This run uses the ASAP7 PDK with modified .lib files. The gates' delay, capacitance and power values were changed, so the results differ from those of the original ASAP7. The other PDK files (.lef, .gds, wire RC) are unchanged.

$ cat src/rtl/gather_rt_pkg.sv
// Shared types and helpers for the gather route-table programming engine.
`ifndef CN
`define CN 4
`endif
`ifndef ROUTE_TABLE_DEPTH
`define ROUTE_TABLE_DEPTH 8
`endif

package gather_rt_pkg;

  localparam int RT_CN = `CN;
  localparam logic [9:0] RT_EMPTY_SID = 10'h3FF;

  typedef enum logic [1:0] {
    OP_NOP    = 2'd0,
    OP_WRITE  = 2'd1,
    OP_DELETE = 2'd2,
    OP_CLEAR  = 2'd3
  } rt_op_e;

  typedef enum logic [2:0] {
    ST_OK_NEW       = 3'd0,
    ST_OK_UPDATE    = 3'd1,
    ST_OK_DELETE    = 3'd2,
    ST_OK_CLEAR     = 3'd3,
    ST_OK_NOP       = 3'd4,
    ST_ERR_FULL     = 3'd5,
    ST_ERR_NOTFOUND = 3'd6,
    ST_ERR_BAD      = 3'd7
  } rt_status_e;

  typedef enum logic [2:0] {
    S_INIT  = 3'd0,
    S_IDLE  = 3'd1,
    S_SCAN  = 3'd2,
    S_WRITE = 3'd3,
    S_CLEAR = 3'd4,
    S_RESP  = 3'd5
  } rt_state_e;

  // True when exactly one bit of the VC mask is set.
  function automatic logic rt_is_onehot(input logic [RT_CN-1:0] v);
    return (v != '0) && ((v & (v - RT_CN'(1))) == '0);
  endfunction

endpackage

$ cat src/rtl/gather_route_table_writer.sv
// Runtime programming engine for the gather route table: accepts
// insert/update/delete/clear commands, keeps a shadow of stream IDs and
// valid bits, and drives the single write port of the route-table memory.
module gather_route_table_writer
  import gather_rt_pkg::*;
#(
  parameter int DEPTH = `ROUTE_TABLE_DEPTH,
  parameter int AW    = $clog2(DEPTH)
) (
  input  logic                clk,
  input  logic                rst,
  input  logic                cfg_valid,
  output logic                cfg_ready,
  input  logic [1:0]          cfg_op,
  input  logic [9:0]          cfg_sid,
  input  logic [`CN-1:0]      cfg_vc,
  output logic                tab_we,
  output logic [AW-1:0]       tab_addr,
  output logic [10+`CN-1:0]   tab_wdata,
  output logic                rsp_valid,
  input  logic                rsp_ready,
  output logic [2:0]          rsp_status,
  output logic [AW-1:0]       rsp_idx,
  output logic                busy
);

  localparam logic [AW-1:0]     LAST  = AW'(DEPTH - 1);
  localparam logic [10+`CN-1:0] EMPTY = {{`CN{1'b0}}, RT_EMPTY_SID};

  rt_state_e          state_q, state_d;
  rt_op_e             op_q, op_d;
  logic [9:0]         sid_q, sid_d;
  logic [`CN-1:0]     vc_q, vc_d;
  logic [AW-1:0]      scan_q, scan_d;
  logic               free_vld_q, free_vld_d;
  logic [AW-1:0]      free_idx_q, free_idx_d;
  logic               hit_q, hit_d;
  logic [AW-1:0]      addr_q, addr_d;
  logic [10+`CN-1:0]  wdata_q, wdata_d;
  rt_status_e         status_q, status_d;
  logic [AW-1:0]      ridx_q, ridx_d;

  // Shadow of the table contents; INIT/CLEAR sweeps establish it, so no reset.
  logic [9:0]         tsid_q [DEPTH];
  logic [DEPTH-1:0]   val_q;

  logic               sh_we;
  logic [AW-1:0]      sh_idx;
  logic [9:0]         sh_sid;
  logic               sh_val;
  logic               bad_cmd;
  logic               hit_now;

  assign cfg_ready  = (state_q == S_IDLE);
  assign busy       = (state_q != S_IDLE);
  assign tab_we     = (state_q == S_INIT) || (state_q == S_WRITE) || (state_q == S_CLEAR);
  assign tab_addr   = addr_q;
  assign tab_wdata  = wdata_q;
  assign rsp_valid  = (state_q == S_RESP);
  assign rsp_status = status_q;
  assign rsp_idx    = ridx_q;

  assign bad_cmd = (cfg_sid == RT_EMPTY_SID) ||
                   ((rt_op_e'(cfg_op) == OP_WRITE) && !rt_is_onehot(cfg_vc));
  assign hit_now = val_q[scan_q] && (tsid_q[scan_q] == sid_q);

  // Next-state and datapath decisions for the command sequencer.
  always_comb begin
    state_d    = state_q;
    op_d       = op_q;
    sid_d      = sid_q;
    vc_d       = vc_q;
    scan_d     = scan_q;
    free_vld_d = free_vld_q;
    free_idx_d = free_idx_q;
    hit_d      = hit_q;
    addr_d     = addr_q;
    wdata_d    = wdata_q;
    status_d   = status_q;
    ridx_d     = ridx_q;
    sh_we      = 1'b0;
    sh_idx     = addr_q;
    sh_sid     = RT_EMPTY_SID;
    sh_val     = 1'b0;
    unique case (state_q)
      S_INIT, S_CLEAR: begin
        // Sweep: one empty-encoding write per cycle at addr_q.
        sh_we = 1'b1;
        if (addr_q == LAST) begin
          if (state_q == S_CLEAR) begin
            status_d = ST_OK_CLEAR;
            ridx_d   = '0;
            state_d  = S_RESP;
          end else begin
            state_d  = S_IDLE;
          end
        end else begin
          addr_d = addr_q + AW'(1);
        end
      end
      S_IDLE: begin
        if (cfg_valid) begin
          op_d   = rt_op_e'(cfg_op);
          sid_d  = cfg_sid;
          vc_d   = cfg_vc;
          ridx_d = '0;
          unique case (rt_op_e'(cfg_op))
            OP_NOP: begin
              status_d = ST_OK_NOP;
              state_d  = S_RESP;
            end
            OP_CLEAR: begin
              addr_d  = '0;
              wdata_d = EMPTY;
              state_d = S_CLEAR;
            end
            default: begin
              if (bad_cmd) begin
                status_d = ST_ERR_BAD;
                state_d  = S_RESP;
              end else begin
                scan_d     = '0;
                free_vld_d = 1'b0;
                hit_d      = 1'b0;
                state_d    = S_SCAN;
              end
            end
          endcase
        end
      end
      S_SCAN: begin
        if (!val_q[scan_q] && !free_vld_q) begin
          free_vld_d = 1'b1;
          free_idx_d = scan_q;
        end
        if (hit_now) begin
          hit_d   = 1'b1;
          addr_d  = scan_q;
          wdata_d = (op_q == OP_WRITE) ? {vc_q, sid_q} : EMPTY;
          state_d = S_WRITE;
        end else if (scan_q == LAST) begin
          // Free slot is the lowest empty index seen, including this one.
          if ((op_q == OP_WRITE) && (free_vld_q || !val_q[scan_q])) begin
            addr_d  = free_vld_q ? free_idx_q : scan_q;
            wdata_d = {vc_q, sid_q};
            state_d = S_WRITE;
          end else begin
            status_d = (op_q == OP_WRITE) ? ST_ERR_FULL : ST_ERR_NOTFOUND;
            state_d  = S_RESP;
          end
        end else begin
          scan_d = scan_q + AW'(1);
        end
      end
      S_WRITE: begin
        sh_we  = 1'b1;
        sh_sid = (op_q == OP_WRITE) ? sid_q : RT_EMPTY_SID;
        sh_val = (op_q == OP_WRITE);
        if (op_q == OP_WRITE) status_d = hit_q ? ST_OK_UPDATE : ST_OK_NEW;
        else                  status_d = ST_OK_DELETE;
        ridx_d  = addr_q;
        state_d = S_RESP;
      end
      S_RESP: begin
        if (rsp_ready) state_d = S_IDLE;
      end
      default: state_d = S_INIT;
    endcase
  end

  // Control and output registers; reset restarts the INIT sweep at index 0.
  always_ff @(posedge clk or posedge rst) begin
    if (rst) begin
      state_q    <= S_INIT;
      op_q       <= OP_NOP;
      sid_q      <= RT_EMPTY_SID;
      vc_q       <= '0;
      scan_q     <= '0;
      free_vld_q <= 1'b0;
      free_idx_q <= '0;
      hit_q      <= 1'b0;
      addr_q     <= '0;
      wdata_q    <= EMPTY;
      status_q   <= ST_OK_NEW;
      ridx_q     <= '0;
    end else begin
      state_q    <= state_d;
      op_q       <= op_d;
      sid_q      <= sid_d;
      vc_q       <= vc_d;
      scan_q     <= scan_d;
      free_vld_q <= free_vld_d;
      free_idx_q <= free_idx_d;
      hit_q      <= hit_d;
      addr_q     <= addr_d;
      wdata_q    <= wdata_d;
      status_q   <= status_d;
      ridx_q     <= ridx_d;
    end
  end

  // Shadow table update, mirroring every write issued on the table port.
  always_ff @(posedge clk) begin
    if (sh_we) begin
      tsid_q[sh_idx] <= sh_sid;
      val_q[sh_idx]  <= sh_val;
    end
  end

endmodule

$ cat config.mk
export PLATFORM = asap7
export DESIGN_NAME = gather_route_table_writer
export DESIGN_NICKNAME = d
export VERILOG_FILES = /design/src/rtl/gather_rt_pkg.sv /design/src/rtl/gather_route_table_writer.sv
export SDC_FILE = /design/constraint.sdc
export NUM_CORES = 1
export LEC_CHECK = 0
export ABC_AREA = 1
export BC_NLDM_LIB_FILES = /design/modified/asap7sc7p5t_AO_RVT_FF_nldm_211120.lib /design/modified/asap7sc7p5t_INVBUF_RVT_FF_nldm_220122.lib /design/modified/asap7sc7p5t_OA_RVT_FF_nldm_211120.lib /design/modified/asap7sc7p5t_SIMPLE_RVT_FF_nldm_211120.lib /design/modified/asap7sc7p5t_SEQ_RVT_FF_nldm_220123.lib
export CORE_AREA = 2.5 2.5 21.2 21.4
export CORNER = BC
export DETAILED_ROUTE_END_ITERATION = 10
export DIE_AREA = 0 0 23.7 23.9
export DONT_BUFFER_PORTS = 1
export SLEW_MARGIN = 10
export SYNTH_ARGS = -nofsm -noshare
export SYNTH_HDL_FRONTEND = slang
export SYNTH_SLANG_ARGS = --single-unit
$ cat constraint.sdc
# times in ps, capacitances in fF
create_clock -name clk -period 420 [get_ports clk]
set_input_delay 21 -clock clk [delete_from_list [all_inputs] [get_ports clk]]
set_output_delay 21 -clock clk [all_outputs]
set_load 2 [all_outputs]
$ cat asap7_excerpts/config.mk
# Excerpt of asap7/config.mk
# A value set with ?= is a default, which the design's own settings replace.
export DONT_USE_CELLS          = *x1p*_ASAP7* *xp*_ASAP7*
export DONT_USE_CELLS          += SDF* ICG*
export IO_PLACER_H             ?= M4
export IO_PLACER_V             ?= M5
export PLACE_DENSITY ?= 0.60
export MIN_ROUTING_LAYER       ?= M2
export MIN_CLK_ROUTING_LAYER   ?= M4
export MAX_ROUTING_LAYER       ?= M7
$ cat asap7_excerpts/tech.lef
# Excerpt of asap7/lef/asap7_tech_1x_201209.lef
LAYER M2
  TYPE ROUTING ;
  DIRECTION HORIZONTAL ;
  WIDTH 0.018 ;
  PITCH 0.045 0.036 ;
END M2
LAYER M3
  TYPE ROUTING ;
  DIRECTION VERTICAL ;
  PITCH 0.036 ;
  WIDTH 0.018 ;
END M3
LAYER M4
  TYPE ROUTING ;
  DIRECTION HORIZONTAL ;
  PITCH 0.048 ;
  WIDTH 0.024 ;
END M4
LAYER M5
  TYPE ROUTING ;
  DIRECTION VERTICAL ;
  PITCH 0.048 ;
  WIDTH 0.024 ;
END M5
LAYER M6
  TYPE ROUTING ;
  DIRECTION HORIZONTAL ;
  PITCH 0.064 ;
  WIDTH 0.032 ;
END M6
LAYER M7
  TYPE ROUTING ;
  DIRECTION VERTICAL ;
  PITCH 0.064 ;
  WIDTH 0.032 ;
  TYPE ROUTING ;
  DIRECTION VERTICAL ;
END M7
# Excerpt of asap7/lef/asap7sc7p5t_28_R_1x_220121a.lef
SITE asap7sc7p5t
  CLASS CORE ;
  SIZE 0.054 BY 0.270 ;
END asap7sc7p5t
$ cat asap7_excerpts/setRC.tcl
# Excerpt of asap7/setRC.tcl
# Resistance in kohm and capacitance in fF, per um of wire. Final timing uses extracted values instead.
set_layer_rc -layer M2 -resistance 4.62311E-02 -capacitance 1.84542E-01
set_layer_rc -layer M3 -resistance 3.63251E-02 -capacitance 1.53955E-01
set_layer_rc -layer M4 -resistance 2.03083E-02 -capacitance 1.89434E-01
set_layer_rc -layer M5 -resistance 1.93005E-02 -capacitance 1.71593E-01
set_layer_rc -layer M6 -resistance 1.18619E-02 -capacitance 1.76146E-01
set_layer_rc -layer M7 -resistance 1.25311E-02 -capacitance 1.47030E-01
set_wire_rc -signal -resistance 3.23151E-02 -capacitance 1.73323E-01
set_wire_rc -clock -resistance 5.13971E-02 -capacitance 1.44549E-01
$ cat asap7_excerpts/modified/cells.lib
/* Modified .lib (not the original ASAP7 values) */
/* An excerpt, not the whole library; the values are the modified ones that the flow read. Cells:
   for some kinds of gate, the type with the most total area after synthesis (run 1). Some cells of
   the worst setup path after layout (run 1) are included. Some of that path's arcs have their delay
   table, with only the index points near the path's slews and loads. Of an arc's conditions, only
   those that set its delay on the path are kept. Further tables are examples, with their first few
   index points only. Units and nominal conditions, the same in each file, are given once. Other
   cells, attributes and tables are omitted. */
/* /design/modified/asap7sc7p5t_AO_RVT_FF_nldm_211120.lib (modified) */
library (asap7sc7p5t_AO_RVT_FF_nldm_211120) {
  delay_model : table_lookup;
  capacitive_load_unit (1,ff);
  leakage_power_unit : "1pW";
  time_unit : "1ps";
  voltage_unit : "1V";
  input_threshold_pct_fall : 50;
  input_threshold_pct_rise : 50;
  nom_voltage : 0.77;
  output_threshold_pct_fall : 50;
  output_threshold_pct_rise : 50;
  slew_lower_threshold_pct_fall : 10;
  slew_lower_threshold_pct_rise : 10;
  slew_upper_threshold_pct_fall : 90;
  slew_upper_threshold_pct_rise : 90;
  lu_table_template (delay_template_7x7_x1) {
    variable_1 : input_net_transition;
    variable_2 : total_output_net_capacitance;
  }
  cell (AO21x1_ASAP7_75t_R) {
    area : 0.08748;
    leakage_power () {
      value : 77.9143;
    }
    pin (Y) {
      direction : output;
      function : "(A1 * A2) + (B)";
      max_capacitance : 46.08;
      timing () {
        related_pin : "A1";
        timing_sense : positive_unate;
        timing_type : combinational;
        cell_rise (delay_template_7x7_x1) {
          index_1 ("5, 10, 20");
          index_2 ("0.72, 1.44");
          values ( \
            "13.413, 15.8874", \
            "14.3681, 16.8465", \
            "15.9493, 18.4731" \
          );
        }
      }
    }
    pin (A1) {
      direction : input;
      capacitance : 0.706809;
    }
    pin (A2) {
      direction : input;
      capacitance : 0.722957;
    }
    pin (B) {
      direction : input;
      capacitance : 0.723288;
    }
  }
}
/* /design/modified/asap7sc7p5t_INVBUF_RVT_FF_nldm_220122.lib (modified) */
library (asap7sc7p5t_INVBUF_RVT_FF_nldm_211120) {
  lu_table_template (delay_template_7x7_x1) {
    variable_1 : input_net_transition;
    variable_2 : total_output_net_capacitance;
  }
  cell (BUFx2_ASAP7_75t_R) {
    area : 0.0729;
    leakage_power () {
      value : 96.5462;
    }
    pin (Y) {
      direction : output;
      function : "A";
      max_capacitance : 92.16;
      timing () {
        related_pin : "A";
        timing_sense : positive_unate;
        timing_type : combinational;
        cell_rise (delay_template_7x7_x1) {
          index_1 ("5, 10, 20");
          index_2 ("1.44, 2.88, 5.76");
          values ( \
            "8.85477, 10.4506, 13.2804", \
            "9.91875, 11.5105, 14.342", \
            "11.8043, 13.3861, 16.2104" \
          );
        }
      }
    }
    pin (A) {
      direction : input;
      capacitance : 0.588583;
    }
  }
  cell (INVx1_ASAP7_75t_R) {
    area : 0.04374;
    leakage_power () {
      value : 44.0319;
    }
    pin (Y) {
      direction : output;
      function : "!A";
      max_capacitance : 46.08;
      timing () {
        related_pin : "A";
        timing_sense : negative_unate;
        timing_type : combinational;
        cell_fall (delay_template_7x7_x1) {
          index_1 ("80, 160");
          index_2 ("2.88, 5.76, 11.52");
          values ( \
            "23.3004, 34.5581, 51.4439", \
            "29.743, 44.4684, 67.3552" \
          );
        }
      }
    }
    pin (A) {
      direction : input;
      capacitance : 0.779436;
    }
  }
  cell (INVx2_ASAP7_75t_R) {
    area : 0.05832;
    pin (Y) {
      direction : output;
      function : "!A";
      max_capacitance : 92.16;
      timing () {
        related_pin : "A";
        timing_sense : negative_unate;
        timing_type : combinational;
        cell_fall (delay_template_7x7_x1) {
          index_1 ("40, 80");
          index_2 ("5.76, 11.52, 23.04");
          values ( \
            "17.8251, 26.175, 39.6276", \
            "22.8818, 34.2954, 51.2491" \
          );
        }
      }
    }
    pin (A) {
      direction : input;
      capacitance : 1.50531;
    }
  }
}
/* /design/modified/asap7sc7p5t_OA_RVT_FF_nldm_211120.lib (modified) */
library (asap7sc7p5t_OA_RVT_FF_nldm_211120) {
  lu_table_template (delay_template_7x7_x1) {
    variable_1 : input_net_transition;
    variable_2 : total_output_net_capacitance;
  }
  power_lut_template (power_template_7x7_x1) {
    variable_1 : input_transition_time;
    variable_2 : total_output_net_capacitance;
  }
  cell (OAI21x1_ASAP7_75t_R) {
    area : 0.11664;
    leakage_power () {
      value : 129.12;
    }
    pin (Y) {
      direction : output;
      function : "(!A1 * !A2) + (!B)";
      max_capacitance : 46.08;
      timing () {
        related_pin : "A1";
        timing_sense : negative_unate;
        timing_type : combinational;
        cell_fall (delay_template_7x7_x1) {
          index_1 ("20, 40");
          index_2 ("0.72, 1.44, 2.88");
          values ( \
            "4.6901, 5.88328, 8.0171", \
            "5.56147, 7.07631, 9.57807" \
          );
        }
      }
      timing () {
        related_pin : "B";
        timing_sense : negative_unate;
        timing_type : combinational;
        when : "(!A1 * A2)";
        cell_rise (delay_template_7x7_x1) {
          index_1 ("10, 20");
          index_2 ("0.72, 1.44, 2.88");
          values ( \
            "3.57762, 4.38805, 5.73002", \
            "4.65571, 5.75803, 7.51136" \
          );
        }
      }
      internal_power () {
        related_pin : "B";
        when : "(!A1 * A2)";
        rise_power (power_template_7x7_x1) {
          index_1 ("5, 10");
          index_2 ("0.72, 1.44");
          values ( \
            "0.546964, 0.55754", \
            "0.534293, 0.540675" \
          );
        }
      }
    }
    pin (A1) {
      direction : input;
      capacitance : 1.16486;
    }
    pin (A2) {
      direction : input;
      capacitance : 1.01418;
    }
    pin (B) {
      direction : input;
      capacitance : 1.29616;
    }
  }
}
/* /design/modified/asap7sc7p5t_SIMPLE_RVT_FF_nldm_211120.lib (modified) */
library (asap7sc7p5t_SIMPLE_RVT_FF_nldm_250407) {
  lu_table_template (delay_template_7x7) {
    variable_1 : input_net_transition;
    variable_2 : total_output_net_capacitance;
  }
  power_lut_template (power_template_7x7) {
    variable_1 : input_transition_time;
    variable_2 : total_output_net_capacitance;
  }
  cell (AND3x1_ASAP7_75t_R) {
    area : 0.08748;
    cell_leakage_power : 68.3512;
    leakage_power () {
      value : 68.3512;
    }
    pin (Y) {
      direction : output;
      function : "(A * B * C)";
      max_capacitance : 46.08;
      timing () {
        related_pin : "A";
        timing_sense : positive_unate;
        timing_type : combinational;
        cell_rise (delay_template_7x7) {
          index_1 ("5, 10, 20");
          index_2 ("0.72, 1.44");
          values ( \
            "16.8361, 19.5724", \
            "18.1783, 20.8994", \
            "20.8389, 23.5743" \
          );
        }
      }
    }
    pin (A) {
      direction : input;
      capacitance : 0.764387;
    }
    pin (B) {
      direction : input;
      capacitance : 0.716563;
    }
    pin (C) {
      direction : input;
      capacitance : 0.755138;
    }
  }
  cell (NAND2x1_ASAP7_75t_R) {
    area : 0.08748;
    cell_leakage_power : 103.692;
    leakage_power () {
      value : 103.692;
    }
    pin (Y) {
      direction : output;
      function : "(!A) + (!B)";
      max_capacitance : 46.08;
      timing () {
        related_pin : "A";
        timing_sense : negative_unate;
        timing_type : combinational;
        cell_rise (delay_template_7x7) {
          index_1 ("40, 80");
          index_2 ("5.76, 11.52, 23.04");
          values ( \
            "36.1692, 52.6349, 85.4149", \
            "48.5096, 67.8067, 100.739" \
          );
        }
      }
    }
    pin (A) {
      direction : input;
      capacitance : 1.18688;
    }
    pin (B) {
      direction : input;
      capacitance : 1.1886;
    }
  }
  cell (NOR2x1_ASAP7_75t_R) {
    area : 0.08748;
    cell_leakage_power : 78.4427;
    leakage_power () {
      value : 78.4427;
    }
    pin (Y) {
      direction : output;
      function : "(!A * !B)";
      max_capacitance : 46.08;
      timing () {
        related_pin : "B";
        timing_sense : negative_unate;
        timing_type : combinational;
        cell_rise (delay_template_7x7) {
          index_1 ("40, 80");
          index_2 ("1.44, 2.88, 5.76, 11.52, 23.04, 46.08");
          values ( \
            "10.7251, 14.8653, 21.364, 32.0323, 52.9201, 94.7353", \
            "13.7238, 19.1895, 27.7202, 40.8523, 62.2058, 103.943" \
          );
        }
      }
      internal_power () {
        related_pin : "B";
        rise_power (power_template_7x7) {
          index_1 ("5, 10");
          index_2 ("0.72, 1.44");
          values ( \
            "0.594433, 0.60817", \
            "0.579159, 0.590551" \
          );
        }
      }
    }
    pin (A) {
      direction : input;
      capacitance : 1.37269;
    }
    pin (B) {
      direction : input;
      capacitance : 1.39128;
    }
  }
  cell (OR4x1_ASAP7_75t_R) {
    area : 0.10206;
    cell_leakage_power : 73.0704;
    leakage_power () {
      value : 73.0704;
    }
    pin (Y) {
      direction : output;
      function : "(A) + (B) + (C) + (D)";
      max_capacitance : 46.08;
      timing () {
        related_pin : "A";
        timing_sense : positive_unate;
        timing_type : combinational;
        cell_rise (delay_template_7x7) {
          index_1 ("5, 10, 20");
          index_2 ("0.72, 1.44, 2.88");
          values ( \
            "11.1767, 13.4844, 17.8123", \
            "12.7737, 15.0841, 19.4247", \
            "14.975, 17.3315, 21.709" \
          );
        }
      }
    }
    pin (A) {
      direction : input;
      capacitance : 0.578098;
    }
    pin (B) {
      direction : input;
      capacitance : 0.540008;
    }
    pin (C) {
      direction : input;
      capacitance : 0.538854;
    }
    pin (D) {
      direction : input;
      capacitance : 0.55479;
    }
  }
  cell (TIEHIx1_ASAP7_75t_R) {
    area : 0.04374;
    cell_leakage_power : 1.1416;
    leakage_power () {
      value : 1.1416;
    }
    pin (H) {
      direction : output;
      function : "1";
    }
  }
  cell (XOR2x2_ASAP7_75t_R) {
    area : 0.16038;
    cell_leakage_power : 152.988;
    leakage_power () {
      value : 152.988;
    }
    pin (Y) {
      direction : output;
      function : "(A * !B) + (!A * B)";
      max_capacitance : 92.16;
      timing () {
        related_pin : "A";
        timing_sense : non_unate;
        timing_type : combinational;
        cell_rise (delay_template_7x7) {
          index_1 ("5, 10");
          index_2 ("1.44, 2.88, 5.76");
          values ( \
            "16.4296, 18.2684, 21.3985", \
            "17.4733, 19.315, 22.4444" \
          );
        }
      }
    }
    pin (A) {
      direction : input;
      capacitance : 1.0257;
    }
    pin (B) {
      direction : input;
      capacitance : 1.11419;
    }
  }
}
/* /design/modified/asap7sc7p5t_SEQ_RVT_FF_nldm_220123.lib (modified) */
library (asap7sc7p5t_SEQ_RVT_FF_nldm_220123) {
  lu_table_template (delay_template_7x7) {
    variable_1 : input_net_transition;
    variable_2 : total_output_net_capacitance;
  }
  power_lut_template (passive_power_template_7x1) {
    variable_1 : input_transition_time;
  }
  cell (DFFASRHQNx1_ASAP7_75t_R) {
    area : 0.37908;
    pin (QN) {
      direction : output;
      function : "IQN";
      max_capacitance : 46.08;
      timing () {
        related_pin : "CLK";
        timing_sense : non_unate;
        timing_type : rising_edge;
        cell_fall (delay_template_7x7) {
          index_1 ("10, 20");
          index_2 ("5.76, 11.52");
          values ( \
            "57.9249, 73.4601", \
            "60.73, 76.2625" \
          );
        }
      }
    }
    pin (CLK) {
      direction : input;
      capacitance : 0.56353;
    }
    pin (D) {
      direction : input;
      capacitance : 0.69824;
    }
    pin (RESETN) {
      direction : input;
      capacitance : 0.899258;
    }
    pin (SETN) {
      direction : input;
      capacitance : 1.3042;
    }
    ff (IQN,IQNN) {
      clear : "!SETN";
      clocked_on : "CLK";
      next_state : "!D";
      preset : "!RESETN";
    }
  }
  cell (DFFHQNx1_ASAP7_75t_R) {
    area : 0.2916;
    leakage_power () {
      value : 192.893;
    }
    pin (QN) {
      direction : output;
      function : "IQN";
      max_capacitance : 46.08;
    }
    pin (CLK) {
      direction : input;
      capacitance : 0.584651;
      internal_power () {
        when : "(!D * !QN)";
        fall_power (passive_power_template_7x1) {
          index_1 ("5, 10, 20");
          values ( \
            "0.912422, 0.905057, 0.898503" \
          );
        }
      }
    }
    pin (D) {
      direction : input;
      capacitance : 0.695912;
    }
    ff (IQN,IQNN) {
      clocked_on : "CLK";
      next_state : "!D";
    }
  }
}
The following results are with the modified .lib, not the original.
Yosys cells after proc, flatten, opt, wreduce, memory -nomap -nowiden
Memories as Yosys holds them, arrays and structs flattened.
Cells that the tools add are included.
{ "word_totals": {"register_bits": 58, "latchBits": 0, "ramBits": 80, "romBits": 0, "in_bits": 20, "mem_count": 1} }
{ "op_classes": {"add_sub_neg": 3, "n_mul": 0, "div_mod_pow": 0, "n_lt_le_gt_ge": 3, "n_eq_ne": 31, "shift": 0, "muxes": 65, "bitwise": 1, "reduce_logical": 34} }
{ "mem_list": {"columns": ["name", "words", "word_bits", "rd", "rd_clocked_by_memory_dff", "write_ports", "line", "source"], "rows": [
  ["tsid_q", 8, 10, 1, 0, 1, "gather_route_table_writer.sv:44", "logic [9:0] tsid_q [DEPTH];"]
]} }
{ "op_table": {"columns": ["operator", "count"], "rows": [
  ["$mux 3", 30],
  ["$mux 14", 6],
  ["$pmux 14 s2", 1],
  ["$ne 2x2->1 const B", 13],
  ["$mux 10", 2],
  ["$pmux 3 s2", 3],
  ["$pmux 3 s3", 2],
  ["$pmux 3 s5", 1],
  ["$reduce_and 5->1", 3],
  ["$eq 3x3->1 const B", 4],
  ["$mux 1", 12],
  ["$pmux 3 s4", 1],
  ["$reduce_and 6->1", 2],
  ["$eq 10x10->1", 1],
  ["$eq 10x10->1 const B", 1],
  ["$reduce_and 9->1", 1],
  ["$bwmux 8", 1],
  ["$lt 3x4->1 const B", 2],
  ["$reduce_and 4->1", 2],
  ["$reduce_bool 4->1", 2],
  ["$add 3x1->3 const B", 2],
  ["$eq 3x2->1 const B", 2],
  ["$logic_and 1x1->1", 6],
  ["$ne 3x1->1 const B", 2],
  ["22 further kinds", 35]
]} }

Logic depth before layout (Yosys ltp)
Gate-level depths: netlist (run 1).
{ "depth": {"word_depth": 11, "depth_mapped": 18, "mapped_depth_nobuf": 15} }

Worst setup path after synthesis (run 1)
No wires, ideal clock.
{ "synth_timing": {"path_kind": "register to register", "startpoint": "register scan_q[0]", "endpoint": "register wdata_q[7], in the netlist tab_wdata[7]", "arrival_time_ps": 200.4, "t_required_ps": 405.3, "slack_ps": 204.9, "path_stages_with_launch": 16, "path_buffers": 2, "synth_period_minus_slack_ps": 215.1, "cell_sequence": "DFFASRHQNx1 > BUFx12f > INVx8 > BUFx12f > NOR2x1 > OA21x2 > OA21x2 > OAI21x1 > OAI21x1 > NOR2x1 > NAND2x2 > NOR3x2 > NOR2x2 > NOR2x2 > NOR2x1 > OAI21x1"} }
{ "synth_between": {"elab_chain_len": 7, "word_cells_on_any_way": 14, "classes_between": "4 x eq/ne; 4 x mux; 5 x reduce/logical; 1 x memory"} }
{ "synth_rtl": {"columns": ["item", "line", "source"], "rows": [
  ["from (decl)", "gather_route_table_writer.sv:34", "logic [AW-1:0] scan_q, scan_d;"],
  ["from (signal assigned)", "gather_route_table_writer.sv:191", "scan_q <= scan_d;"],
  ["parallel branches: the longest is 7 deep, another holds $mem_v2 8x10", null, null],
  ["to (signal assigned)", "gather_route_table_writer.sv:196", "wdata_q <= wdata_d;"],
  ["to (decl)", "gather_route_table_writer.sv:39", "logic [10+`CN-1:0] wdata_q, wdata_d;"]
]} }
Parallel ways; which one is timed is not known. The select of a mux whose other input is x is not followed.
A chain may end at the register's enable or synchronous reset.

Worst setup path after layout (run 1)
{ "layout_timing": {"startpoint": "register state_q[1]", "endpoint": "register addr_q[0], in the netlist tab_addr[0]"} }
{ "layout_between": {"word_cells_on_any_way": 13, "classes_between": "8 x eq/ne; 1 x mux; 4 x reduce/logical"} }
{ "layout_lines": {"columns": ["item", "line", "source"], "rows": [
  ["from (decl)", "gather_route_table_writer.sv:30", "rt_state_e state_q, state_d;"],
  ["from (signal assigned)", "gather_route_table_writer.sv:187", "state_q <= state_d;"],
  ["$eq 3x1->1 (*)", null, null],
  ["via cfg_ready", "gather_route_table_writer.sv:13", "output logic cfg_ready,"],
  ["$ne 2x1->1 (no line), or another cell as far along", null, null],
  ["$reduce_and 6->1 (no line)", null, null],
  ["to (signal assigned)", "gather_route_table_writer.sv:195", "addr_q <= addr_d;"],
  ["to (decl)", "gather_route_table_writer.sv:38", "logic [AW-1:0] addr_q, addr_d;"]
]} }
Mark *: on every way through the listed nets, which the timed path passes. The rest lies on a longest branch.

Cells and area after synthesis (run 1), for the excerpt's cell types
{ "synth_cell_usage": {"columns": ["cell_type", "count", "area_um2"], "rows": [
  ["DFFHQNx1", 88, 25.661],
  ["NOR2x1", 248, 21.695],
  ["DFFASRHQNx1", 50, 18.954],
  ["OAI21x1", 128, 14.930],
  ["AO21x1", 107, 9.360],
  ["INVx1", 154, 6.736],
  ["BUFx2", 32, 2.333],
  ["NAND2x1", 18, 1.575],
  ["XOR2x2", 8, 1.283],
  ["AND3x1", 13, 1.137],
  ["OR4x1", 10, 1.021],
  ["INVx2", 5, 0.292],
  ["TIEHIx1", 1, 0.044],
  ["types not in the excerpt (26)", 120, 15.032],
  ["total", 982, 120.052]
]} }

Worst setup path after layout (run 1), arc by arc
Loads are pin plus wire capacitance. Wire resistance can move a delay away from a plain table lookup.
{ "layout_launch": {"path_kind": "register to register", "launch_clk_at_ps": 42.6} }
{ "layout_arcs": {"columns": ["cell_type", "pins", "edges", "wire_delay_in_ps", "input_slew_ps", "output_load_fF", "arc_delay_ps", "out_arrival_ps"], "rows": [
  ["DFFASRHQNx1", "CLK -> QN", "rise -> fall", 0.0, 10.2, 7.97, 63.8, 106.4],
  ["NAND2x1", "A -> Y", "fall -> rise", 0.3, 53.0, 8.11, 46.9, 153.6],
  ["INVx2", "A -> Y", "rise -> fall", 0.9, 66.4, 20.26, 39.9, 194.4],
  ["NOR2x1", "B -> Y", "fall -> rise", 8.0, 72.1, 22.53, 57.4, 259.8],
  ["INVx1", "A -> Y", "rise -> fall", 0.5, 104.1, 4.11, 30.3, 290.7],
  ["NOR2x1", "B -> Y", "fall -> rise", 0.3, 42.0, 3.69, 16.8, 307.8],
  ["OAI21x1", "A1 -> Y", "rise -> fall", 0.2, 23.2, 1.41, 6.0, 314.0],
  ["OAI21x1", "B -> Y", "fall -> rise", 0.1, 13.7, 1.02, 4.3, 318.5]
]} }
{ "layout_capture": {"arrival_time_ps": 318.6, "t_required_ps": 447.9, "slack_ps": 129.3} }

The following results are with the modified .lib, not the original.
==> results.txt, run 1 <==
----------------------------------------------------
[Detailed routing]
  Overall routed net length ... 2.52 mm
  Average routed wire per standard cell ... 2.12 um
  Detailed-route vias per instance ... around 6.8
  Drt first pass iters ... 4
  Vias post-DR ... 8,057
  Number of antenna-violating nets in the routed design ... 0
  DR DRC count ... 0
  First-iteration detailed-routing DRC count ... 122

[Finish]
  Growth of design area from synthesis to finish ... 9.17%
  Count of nets after finishing ... 1,060
  Share of layout cells above drive strength 1 ... 15.2%
  Antenna Cells ... 0
  Final core utilization ... 37.8%

[Synth]
  Most numerous cell types in the synthesized netlist ... NOR2x1_ASAP7_75t_R, INVx1_ASAP7_75t_R, OAI21x1_ASAP7_75t_R, AO21x1_ASAP7_75t_R, DFFHQNx1_ASAP7_75t_R
  Share of synthesized flip-flops with an asynchronous set or reset ... ~36%
  Area fraction of the dominant cell type after synthesis ... 21.4%
  Unique masters post-synth ... 39
  Post-synthesis average cell area ... 0.122 um^2
  Netlist Area Pre-Place ... 120 um^2
  Post-synth top area cell ... DFFHQNx1_ASAP7_75t_R
  Count leader, synth ... NOR2x1_ASAP7_75t_R
  Flip-flop cell with the highest count after synthesis ... DFFHQNx1_ASAP7_75t_R
  Sequential cell area fraction in the yosys report ... 37.2%
  Post-synthesis register bit count ... 138
  Yosys Warn Count ... 1
  Number of instances in the synthesized netlist ... 982
  Cell types with the largest area share after synthesis ... DFFHQNx1_ASAP7_75t_R, NOR2x1_ASAP7_75t_R, DFFASRHQNx1_ASAP7_75t_R

[Die]
  X dimension of the die ... ~24 um
  Starting density of the core ... 34.6%
  Core Footprint ... 347 um^2
  Top-Level Pins ... 47
  Die height ... 23.9 um
  Overall die area ... ~570 um^2
  Site Rows ... 69

[Critical path]
  Depth of the most critical reg-to-reg path ... 7
  Slowest-stage cell, CP ... DFFASRHQNx1_ASAP7_75t_R
  Crit path largest cell delay ... 64 ps
  Largest fanout of any net on the critical path ... 18
  Setup crit start ... state_q[1]$_DFFE_PP0P_
  Kind of end point of the critical path ... flip-flop
  Worst flop-to-flop path startpoint ... state_q[1]$_DFFE_PP0P_
  R2R setup slack ... 129 ps
  Worst Setup Path Type ... reg -> reg
  Critical Path Source Type ... flip-flop
  Required time reported for the critical path endpoint ... 448 ps
  Data arrival time of the worst path ... about 320 ps
  Worst-path cell chain ... NAND2x1 -> INVx2 -> NOR2x1 -> INVx1 -> NOR2x1 -> OAI21x1 -> OAI21x1

[STA]
  Crit path time final ... just under 300 ps
  Final count of pins violating max slew ... 0
  Worst-Margin Slew ... roughly 230 ps
  F_max ... between 3000 and 4000 MHz
  Layout Skew ... 4.85 ps
  Setup violation total in the final timing report ... 0
  Unrepaired setup endpoints after global routing ... no
  Hold Violations, Final ... 0
  Worst max-slew margin expressed relative to the limit ... 28.3%
  Period utilization ... 69.2%
  Setup total negative slack ... 0 ps

[GRT]
  Largest net degree at the start of global routing ... 54
  Global-route usage over all layers ... 5.44%
  Sum of overflow across all layers after global routing ... 0
  Vias in the first global route ... a little over 7,000
  Global-route wire length before repair ... slightly below 4 mm

[Clock tree]
  CTS tree ... built
  Resize count post-CTS ... 0
  Number of sinks handled by clock tree synthesis ... 138
  Clock transition at path regs ... 11 ps
  Buffer type at the clock tree root ... BUFx4_ASAP7_75t_R
  H-tree level count ... 4
  Post-CTS setup buffer count ... 0
  Latest clock arrival within the worst-skew pair ... 45 ps
  Largest buffer count on any clock path ... 2
  Number of clock buffers inserted by TritonCTS ... 17

[Hold path]
  Hold path startpoint ... cfg_sid[3]
  Worst hold path cell count ... 4
  Class of the tightest hold or removal check ... in -> reg

[Power]
  Power Density ... 30,300 nW/um^2
  Peak supply drop ... ~6.4 mV
  Cell leakage power ... 87.5 nW

[Place]
  HPWL after detailed placement ... between 1.5 and 2 mm
  Buffers added on ports ... 0
  Routability Congestion ... 0.547

[Outcome]
  Run status ... complete, no violations

[Flow run]
  Number of max-cap violations ... 0

----------------------------------------------------
logic make-up (layout without fill, tap and decap cells):
kind of cell	after synthesis	after routing	share of synthesized area [%]
xor+xnor	8	8	1.07
buf+inv	217	239	10.6
other cells	1	50	0.0364
simple gates	318	318	24.4
flops	138	138	37.2
compound gates	300	300	26.8
final cells by class:
cell class / instances / area [um^2]
inverters: 165 / 7.58
clock buffers: 17 / 3.37
clock inverters: 15 / 3.25
well taps: 138 / 4.02
multi-input cells: 626 / 62.7
fillers: 1670 / 216
tie cells: 50 / 2.19
repair buffers: 42 / 3.34
flip-flops and latches: 138 / 44.6
per-layer routing:
metal | share of wire (%) | wire (um) | global-route usage [%] | vias up
M3 | 49 | 1230 | 11.0 | 359
M6 | 0 | 0 | 0 | 0
M5 | 1.7 | 42 | 1.25 | 0
M7 | 0 | 0 | 0 | -
M2 | 41 | 1030 | 12.5 | 4477
M1 | - | - | - | 3175
M4 | 8.7 | 218 | 1.51 | 46
cell usage in the layout (no fill, tap or decap), drive strengths merged:
cell	synthesis	layout
NOR2	252	252
INV	165	173
OAI21	128	128
AO21	108	108
DFFHQN	88	88
BUF	52	59
DFFASRHQN	50	50
TIEHI	1	50
OA21	36	36
NAND2	23	23
AND3	13	13
OR4	10	10
AND2	9	9
XOR2	8	8
OAI22	7	7
AOI21	7	7
CKINVDC	0	7
NOR3	6	6
OA31	5	5
AO32	4	4
NAND3	2	2
OA211	2	2
AND4	2	2
OA22	1	1
AOI211	1	1
AO221	1	1
OR2	1	1
flip-flops by register name, indices dropped and copies added, names as in the netlist:
register    flops
free_idx_q      3
tab_wdata      14
tab_addr        3
tsid_q         80
val_q           8
op_q            2
rsp_idx         3
scan_q          3
sid_q          10
rsp_status      3
state_q         3
vc_q            4
hit_q           1
free_vld_q      1
per-stage QoR:
stage	power, mW	hold WS [ps]	area, um^2	setup slack [ps]	cells
2_1_floorplan	3.21	20.3	122	205	1031
5_1_grt	4.11	0.556	131	120	1191
6_report	3.98	1.58	131	129	1191
4_1_cts	3.99	0.0350	131	136	1191
3_3_place_gp	3.28	20.9	122	143	1128
3_5_place_dp	3.29	21.1	122	139	1128
what timing repair did:
item | in CTS | in global routing
hold endpoints to repair | 20 | 0
setup endpoints to repair | 0 | 0
hold buffers | 31 | 0
path summary, 6_finish.rpt:
| path | endpoint |
|---|---|
| setup reg to reg | tab_addr[0]$_DFFE_PP0P_ |
| max in group asynchronous | tab_wdata[9]$_DFFE_PP1P_ |
| min in group asynchronous | tab_wdata[13]$_DFFE_PP0P_ |
| hold reg to reg | hit_q$_DFFE_PP0P_ |
| hold / removal | sid_q[3]$_DFFE_PP1P_ |
| setup / recovery | tab_addr[0]$_DFFE_PP0P_ |
critical path: cells and delay by family (launching register included):
kind / cells / cell delay [ps]
buffers and inverters: 2 / 70
AND/OR/NAND/NOR: 3 / 121
AO/OA/AOI/OAI: 2 / 10
flip-flops: 1 / 64
power breakdown:
part,internal [mW],switching [mW]
clock network,0.399,0.287
logic,0.767,1.20
registers,1.14,0.175
total,2.31,1.67
(Power assumes the default switching activity.)
==> run 2: changes to the inputs <==
clock period = 303 ps   (was 420 ps; I/O delays follow)
The following results are with the modified .lib, not the original.
==> results.txt, run 2 (synthesized netlist as in run 1, its figures left out) <==
----------------------------------------------------
[STA]
  F_max ... 3800 MHz (+10%)
  Final count of pins violating max slew ... 0 (unchanged)
  Setup total negative slack ... 0 ps (unchanged)
  Setup ws final ... 39.6 ps (-89.7 ps)
  Period utilization ... 86.9% (+18 points)
  Setup violation total in the final timing report ... 0 (unchanged)
  Layout Skew ... 6.06 ps (+1.21 ps)
  Unrepaired setup endpoints after global routing ... no
  Worst max-slew margin expressed relative to the limit ... 72.8% (+44 points)
  Crit path time final ... 263 ps (-27.3 ps)
  Worst-Margin Slew ... 87.0 ps (-142 ps)
  Hold slack final ... 1.24 ps (-0.346 ps)
  Hold Violations, Final ... 0 (unchanged)

[Finish]
  Share of layout cells above drive strength 1 ... 18.0% (+2.8 points)
  Growth of design area from synthesis to finish ... 10.7%
  Antenna Cells ... 0 (unchanged)
  Highest-count cells in the layout ignoring fill and taps ... NOR2x1_ASAP7_75t_R, INVx1_ASAP7_75t_R, OAI21x1_ASAP7_75t_R
  Fillers ... 1,739 (+4.1%)
  Count of nets after finishing ... 1,096 (+3.4%)
  Register ranked first by flip-flop count ... tsid_q
  Number of flip-flops under the largest register name ... 80 (unchanged)
  Final non-filler cell area ... 133 um^2 (+1.4%)
  Most common cell after layout, fill and taps aside ... NOR2x1_ASAP7_75t_R

[GRT]
  Vias in the first global route ... 7,313 (+0.76%)
  Global-route usage over all layers ... 5.47% (+0.028 points)
  Global-route wire length before repair ... 3.92 mm (+0.38%)
  Largest net degree at the start of global routing ... 44 (-19%)
  Sum of overflow across all layers after global routing ... 0 (unchanged)

[Clock tree]
  Post-CTS setup buffer count ... 0 (unchanged)
  Number of clock buffers inserted by TritonCTS ... 17 (unchanged)
  Largest buffer count on any clock path ... 2 (unchanged)
  Clock transition at path regs ... 10 ps (about the same)
  Resize count post-CTS ... 0 (unchanged)
  Number of sinks handled by clock tree synthesis ... 138 (unchanged)
  CTS tree ... built
  Buffer type at the clock tree root ... BUFx4_ASAP7_75t_R
  H-tree level count ... 4 (unchanged)
  Latest clock arrival within the worst-skew pair ... 46 ps (about the same)

[Power]
  Peak supply drop ... 11.7 mV (+82%)
  Cell leakage power ... 89.7 nW (+2.5%)
  Post-layout total power ... 5.60 mW (+41%)
  Power Density ... 42,100 nW/um^2 (+39%)

[Place]
  DP Worst Slack ... 52.3 ps (-86.6 ps)
  Buffers added on ports ... 0 (unchanged)
  HPWL after detailed placement ... 1.81 mm (+4.4%)
  Routability Congestion ... 0.548 (+0.24%)
  Instance area after placement ... 123 um^2 (+0.81%)

[Detailed routing]
  Overall routed net length ... 2.51 mm (-0.24%)
  Vias post-DR ... 8,141 (+1.0%)
  Detailed-route vias per instance ... 6.63 (-1.9%)
  First-iteration detailed-routing DRC count ... 157 (+29%)
  Number of antenna-violating nets in the routed design ... 0 (unchanged)
  DR DRC count ... 0 (unchanged)
  Drt first pass iters ... 4 (unchanged)
  Average routed wire per standard cell ... 2.05 um (-3.2%)

[Die]
  Top-Level Pins ... 47 (unchanged)
  Site Rows ... 69 (unchanged)
  Core Footprint ... 347 um^2 (unchanged)
  X dimension of the die ... 23.7 um (unchanged)
  Starting density of the core ... 34.6% (unchanged)
  Die height ... 23.9 um (unchanged)
  Overall die area ... 566 um^2 (unchanged)

[Critical path]
  Worst Setup Path Type ... reg -> reg
  Crit path largest cell delay ... 38 ps (-26 ps)
  Kind of end point of the critical path ... flip-flop
  Critical Path Source Type ... flip-flop
  Worst-path cell chain ... BUFx3 -> BUFx6f -> NAND2x1 -> OAI21x1 -> OAI22x1 -> XOR2x2 -> NOR2x1 -> NAND3x1 -> OAI21x1 -> OAI21x1 -> OAI21x1 -> OAI21x1
  Data arrival time of the worst path ... 292 ps (-26 ps)
  Slowest-stage cell, CP ... DFFASRHQNx1_ASAP7_75t_R
  Required time reported for the critical path endpoint ... 332 ps (-116 ps)
  Cell repeated most along the worst path ... OAI21x1_ASAP7_75t_R
  Largest fanout of any net on the critical path ... 31 (+13)

[Hold path]
  Class of the tightest hold or removal check ... in -> reg

[Outcome]
  Run status ... complete, no violations

[Flow run]
  Number of max-cap violations ... 0 (unchanged)

----------------------------------------------------
==> run 2: changes by cell type in the layout (fill, tap and decap cells not counted), sizes merged <==
cell,before,now
BUF,59,96
INV,173,176
CKINVDC,7,3
==> run 2: final cells by class <==
class                      count  area, um^2  area share (%)
inverter                     165        7.58            5.71
multi-input combinational    626        62.7            47.2
sequential                   138        44.6            33.6
tie                           50        2.19            1.65
clock buffer                  18        3.69            2.78
timing repair buffer          78        6.08            4.58
clock inverter                14        2.00            1.50
tap                          138        4.02            3.03
==> run 2: path summary, 6_finish.rpt <==
kind                            cells past startpoint  slack (ps)                  start                   endpoint
worst max-delay path                               12          40  scan_q[0]$_DFFE_PP0P_   tab_wdata[6]$_DFFE_PP1P_
worst min-delay path                                5           1             cfg_sid[6]       sid_q[6]$_DFFE_PP1P_
worst max register to register                     12          40  scan_q[0]$_DFFE_PP0P_   tab_wdata[6]$_DFFE_PP1P_
worst min register to register                      1          36      hit_q$_DFFE_PP0P_          hit_q$_DFFE_PP0P_
max in group asynchronous                           6         226                    rst       sid_q[4]$_DFFE_PP1P_
min in group asynchronous                           5           8                    rst  rsp_status[1]$_DFFE_PP0P_
==> run 2: layer usage <==
metal  wire [um]  GRT usage [%]  vias to the layer above
M5            33           1.25                        0
M4           177           1.27                       36
M2          1100           13.4                     4552
M7             0              0                        -
M3          1200           10.6                      306
M1             -              -                     3247
M6             0              0                        0
==> run 2: timing repair <==
item,in CTS,in global routing
hold buffers,52,3
endpoints found under the hold margin,37,3
setup endpoints to repair,0,0
==> run 2: per-stage QoR <==
step	std cells	utilization (%)
6_report	1227	38.3
3_3_place_gp	1140	35.5
2_1_floorplan	1031	-
3_5_place_dp	1140	35.5
4_1_cts	1224	38.2
5_1_grt	1227	38.3
==> run 2: worst max-delay path: cells and delay by family (launching register included) <==
family / cells / cell delay, ps
buf+inv: 2 / 34
xor+xnor: 1 / 19
simple gates: 3 / 52
flops: 1 / 38
compound gates: 6 / 82
==> run 2: power by group <==
part,internal [mW],switching [mW]
logic,1.14,1.69
clock network,0.579,0.363
registers,1.59,0.235
total,3.31,2.29
==> run 3: changes to the inputs <==
CELL_PAD_IN_SITES_DETAIL_PLACEMENT = 0   (was default)
CELL_PAD_IN_SITES_GLOBAL_PLACEMENT = 2   (was default)
CORE_AREA = 1.5 1.5 20.2 20.4   (was 2.5 2.5 21.2 21.4)
DIE_AREA = 0 0 21.7 21.9   (was 0 0 23.7 23.9)
PLACE_DENSITY_LB_ADDON = 0.1   (was default)
clock period = 260 ps   (was 303 ps; I/O delays follow)
The following results are with the modified .lib, not the original.
==> results.txt, run 3 (synthesized netlist as in run 1, its figures left out) <==
----------------------------------------------------
[Clock tree]
  Clock transition at path regs ... 9 ps (about the same)
  Largest buffer count on any clock path ... 2 (unchanged)
  Buffer type at the clock tree root ... BUFx4_ASAP7_75t_R
  Number of clock buffers inserted by TritonCTS ... 17 (unchanged)
  Latest clock arrival within the worst-skew pair ... 45 ps (about the same)
  H-tree level count ... 4 (unchanged)
  CTS tree ... built
  Number of sinks handled by clock tree synthesis ... 138 (unchanged)

[Critical path]
  R2R setup slack ... 12 ps (-27 ps)
  Data arrival time of the worst path ... 275 ps (-17 ps)
  Worst Setup Path Type ... reg -> reg
  Required time reported for the critical path endpoint ... 288 ps (-44 ps)
  Kind of end point of the critical path ... flip-flop
  Largest fanout of any net on the critical path ... 14 (-55%)
  Critical path buffers and inverters ... 5 (+3)
  Cell repeated most along the worst path ... OAI21x1_ASAP7_75t_R
  Worst-path cell chain ... BUFx6f -> INVx8 -> BUFx6f -> NOR2x1 -> OAI21x1 -> INVx1 -> OAI21x1 -> OA21x2 -> OAI21x1 -> NOR2x1 -> NAND2x2 -> NOR3x2 -> NOR2x2 -> NOR2x2 -> BUFx6f -> NOR2x1 -> OAI21x1
  Worst path top cell family by delay ... simple AND/OR/NAND/NOR gates
  Crit path largest cell delay ... 47 ps (+9 ps)
  Slowest-stage cell, CP ... DFFASRHQNx1_ASAP7_75t_R
  Critical Path Source Type ... flip-flop

[Place]
  Placed insts ... 1,150 (+0.88%)
  Routability Congestion ... 0.542 (-1.2%)
  DP Worst Slack ... 12.3 ps (-40.0 ps)
  Buffers added on ports ... 0 (unchanged)
  Instance area after placement ... 125 um^2 (+1.1%)
  HPWL after detailed placement ... 2.05 mm (+13%)

[Flow run]
  Number of max-cap violations ... 0 (unchanged)

[Detailed routing]
  Number of antenna-violating nets in the routed design ... 0 (unchanged)
  First-iteration detailed-routing DRC count ... 186 (+18%)
  Average routed wire per standard cell ... 2.24 um (+9.2%)
  Drt first pass iters ... 2 (-2)
  Overall routed net length ... 2.81 mm (+12%)
  Vias post-DR ... 8,199 (+0.71%)
  DR DRC count ... 0 (unchanged)
  Detailed-route vias per instance ... 6.54 (-1.5%)

[Die]
  X dimension of the die ... 21.7 um (-8.4%)
  Starting density of the core ... 34.5% (-0.10 points)
  Core Footprint ... 348 um^2 (+0.29%)
  Overall die area ... 475 um^2 (-16%)
  Die height ... 21.9 um (-8.4%)
  Top-Level Pins ... 47 (unchanged)
  Site Rows ... 69 (unchanged)

[GRT]
  Largest net degree at the start of global routing ... 28 (-36%)
  Vias in the first global route ... 7,361 (+0.66%)
  Global-route usage over all layers ... 7.25% (+1.8 points)
  Global-route wire length before repair ... 4.30 mm (+9.5%)
  Sum of overflow across all layers after global routing ... 0 (unchanged)

[Finish]
  Register ranked first by flip-flop count ... tsid_q
  Most common cell after layout, fill and taps aside ... NOR2x1_ASAP7_75t_R
  Share of layout cells above drive strength 1 ... 20.0% (+2.0 points)
  Count of nets after finishing ... 1,123 (+2.5%)
  Number of flip-flops under the largest register name ... 80 (unchanged)
  Post-Layout Cell Count ... 1,254 (+2.2%)
  Highest-count cells in the layout ignoring fill and taps ... NOR2x1_ASAP7_75t_R, INVx1_ASAP7_75t_R, OAI21x1_ASAP7_75t_R
  Antenna Cells ... 0 (unchanged)
  Growth of design area from synthesis to finish ... 12.2%
  Final non-filler cell area ... 135 um^2 (+1.4%)

[STA]
  Hold Violations, Final ... 0 (unchanged)
  F_max ... 4040 MHz (+6.4%)
  Crit path time final ... 248 ps (-15.9 ps)
  Worst-Margin Slew ... 108 ps (+21.0 ps)
  Period utilization ... 95.2% (+8.3 points)
  Setup total negative slack ... 0 ps (unchanged)
  Worst max-slew margin expressed relative to the limit ... 66.2% (-6.6 points)
  Setup violation total in the final timing report ... 0 (unchanged)
  Final count of pins violating max slew ... 0 (unchanged)
  Layout Skew ... 4.55 ps (-1.51 ps)
  Setup ws final ... 12.5 ps (-27.1 ps)

[Outcome]
  Run status ... complete, no violations

[Power]
  Power Density ... 49,500 nW/um^2 (+17%)
  Cell leakage power ... 92.6 nW (+3.2%)
  Peak supply drop ... 9.31 mV (-20%)

[Hold path]
  Class of the tightest hold or removal check ... in -> reg

----------------------------------------------------
run 3: cell types whose count changed in the layout (fill, tap and decap cells not counted), sizes merged:
cell	before	now
BUF	96	123
CKINVDC	3	0
INV	176	179
run 3: per-stage QoR:
| step | total power [mW] | utilization [%] | hold slack, ps |
|---|---|---|---|
| 2_1_floorplan | 5.19 | - | 12.3 |
| 3_3_place_gp | 5.46 | 35.8 | 12.9 |
| 3_5_place_dp | 5.46 | 35.8 | 13.0 |
| 4_1_cts | 6.63 | 38.5 | 1.06 |
| 5_1_grt | 6.91 | 38.7 | 3.08 |
| 6_report | 6.67 | 38.7 | 4.83 |
run 3: path summary, 6_finish.rpt:
path / from / depth (start not counted) / to
setup / recovery: scan_q[0]$_DFFE_PP0P_ / 17 / tab_wdata[6]$_DFFE_PP1P_
setup reg to reg: scan_q[0]$_DFFE_PP0P_ / 17 / tab_wdata[6]$_DFFE_PP1P_
min in group asynchronous: rst / 3 / tab_wdata[9]$_DFFE_PP1P_
max in group asynchronous: rst / 4 / free_idx_q[2]$_DFFE_PP0P_
hold reg to reg: hit_q$_DFFE_PP0P_ / 1 / hit_q$_DFFE_PP0P_
hold / removal: rsp_ready / 7 / state_q[0]$_DFFE_PP0P_
run 3: area by class of cell:
type,count,area (um^2)
timing repair buffer,105,8.94
multi-input combinational,626,62.7
tap,138,4.02
tie,50,2.19
sequential,138,44.6
inverter,165,7.58
clock inverter,14,1.21
fill,1819,213
clock buffer,18,3.48
run 3: per-layer routing:
metal / vias up / part of all wire, % / wire length (um) / track usage (%)
M1: 3301 / - / - / -
M2: 4650 / 48 / 1340 / 18.4
M3: 202 / 46 / 1300 / 13.7
M4: 46 / 4.2 / 119 / 1.73
M5: 0 / 1.9 / 52 / 1.61
M6: 0 / 0 / 0 / 0
M7: - / 0 / 0 / 0
run 3: tightest hold or removal path: stages:
cell                 delay [ps]
BUFx2_ASAP7_75t_R             7
INVx1_ASAP7_75t_R             4
BUFx2_ASAP7_75t_R             8
AOI21x1_ASAP7_75t_R           6
BUFx2_ASAP7_75t_R            10
OAI21x1_ASAP7_75t_R           6
OAI21x1_ASAP7_75t_R           4
run 3: repair_timing:
action | 4_1_cts | 5_1_grt
hold buffers | 65 | 0
setup buffers | 0 | 7
endpoints found under the hold margin | 49 | 0
setup endpoints to repair | 0 | 14
resized for setup | 0 | 0
run 3: report_power, final:
group          leakage, nW  internal (mW)  switching [mW]
combinational         64.0           1.51            2.02
clock                 4.87          0.624           0.403
sequential            23.7           1.85           0.261
total                 92.6           3.98            2.69
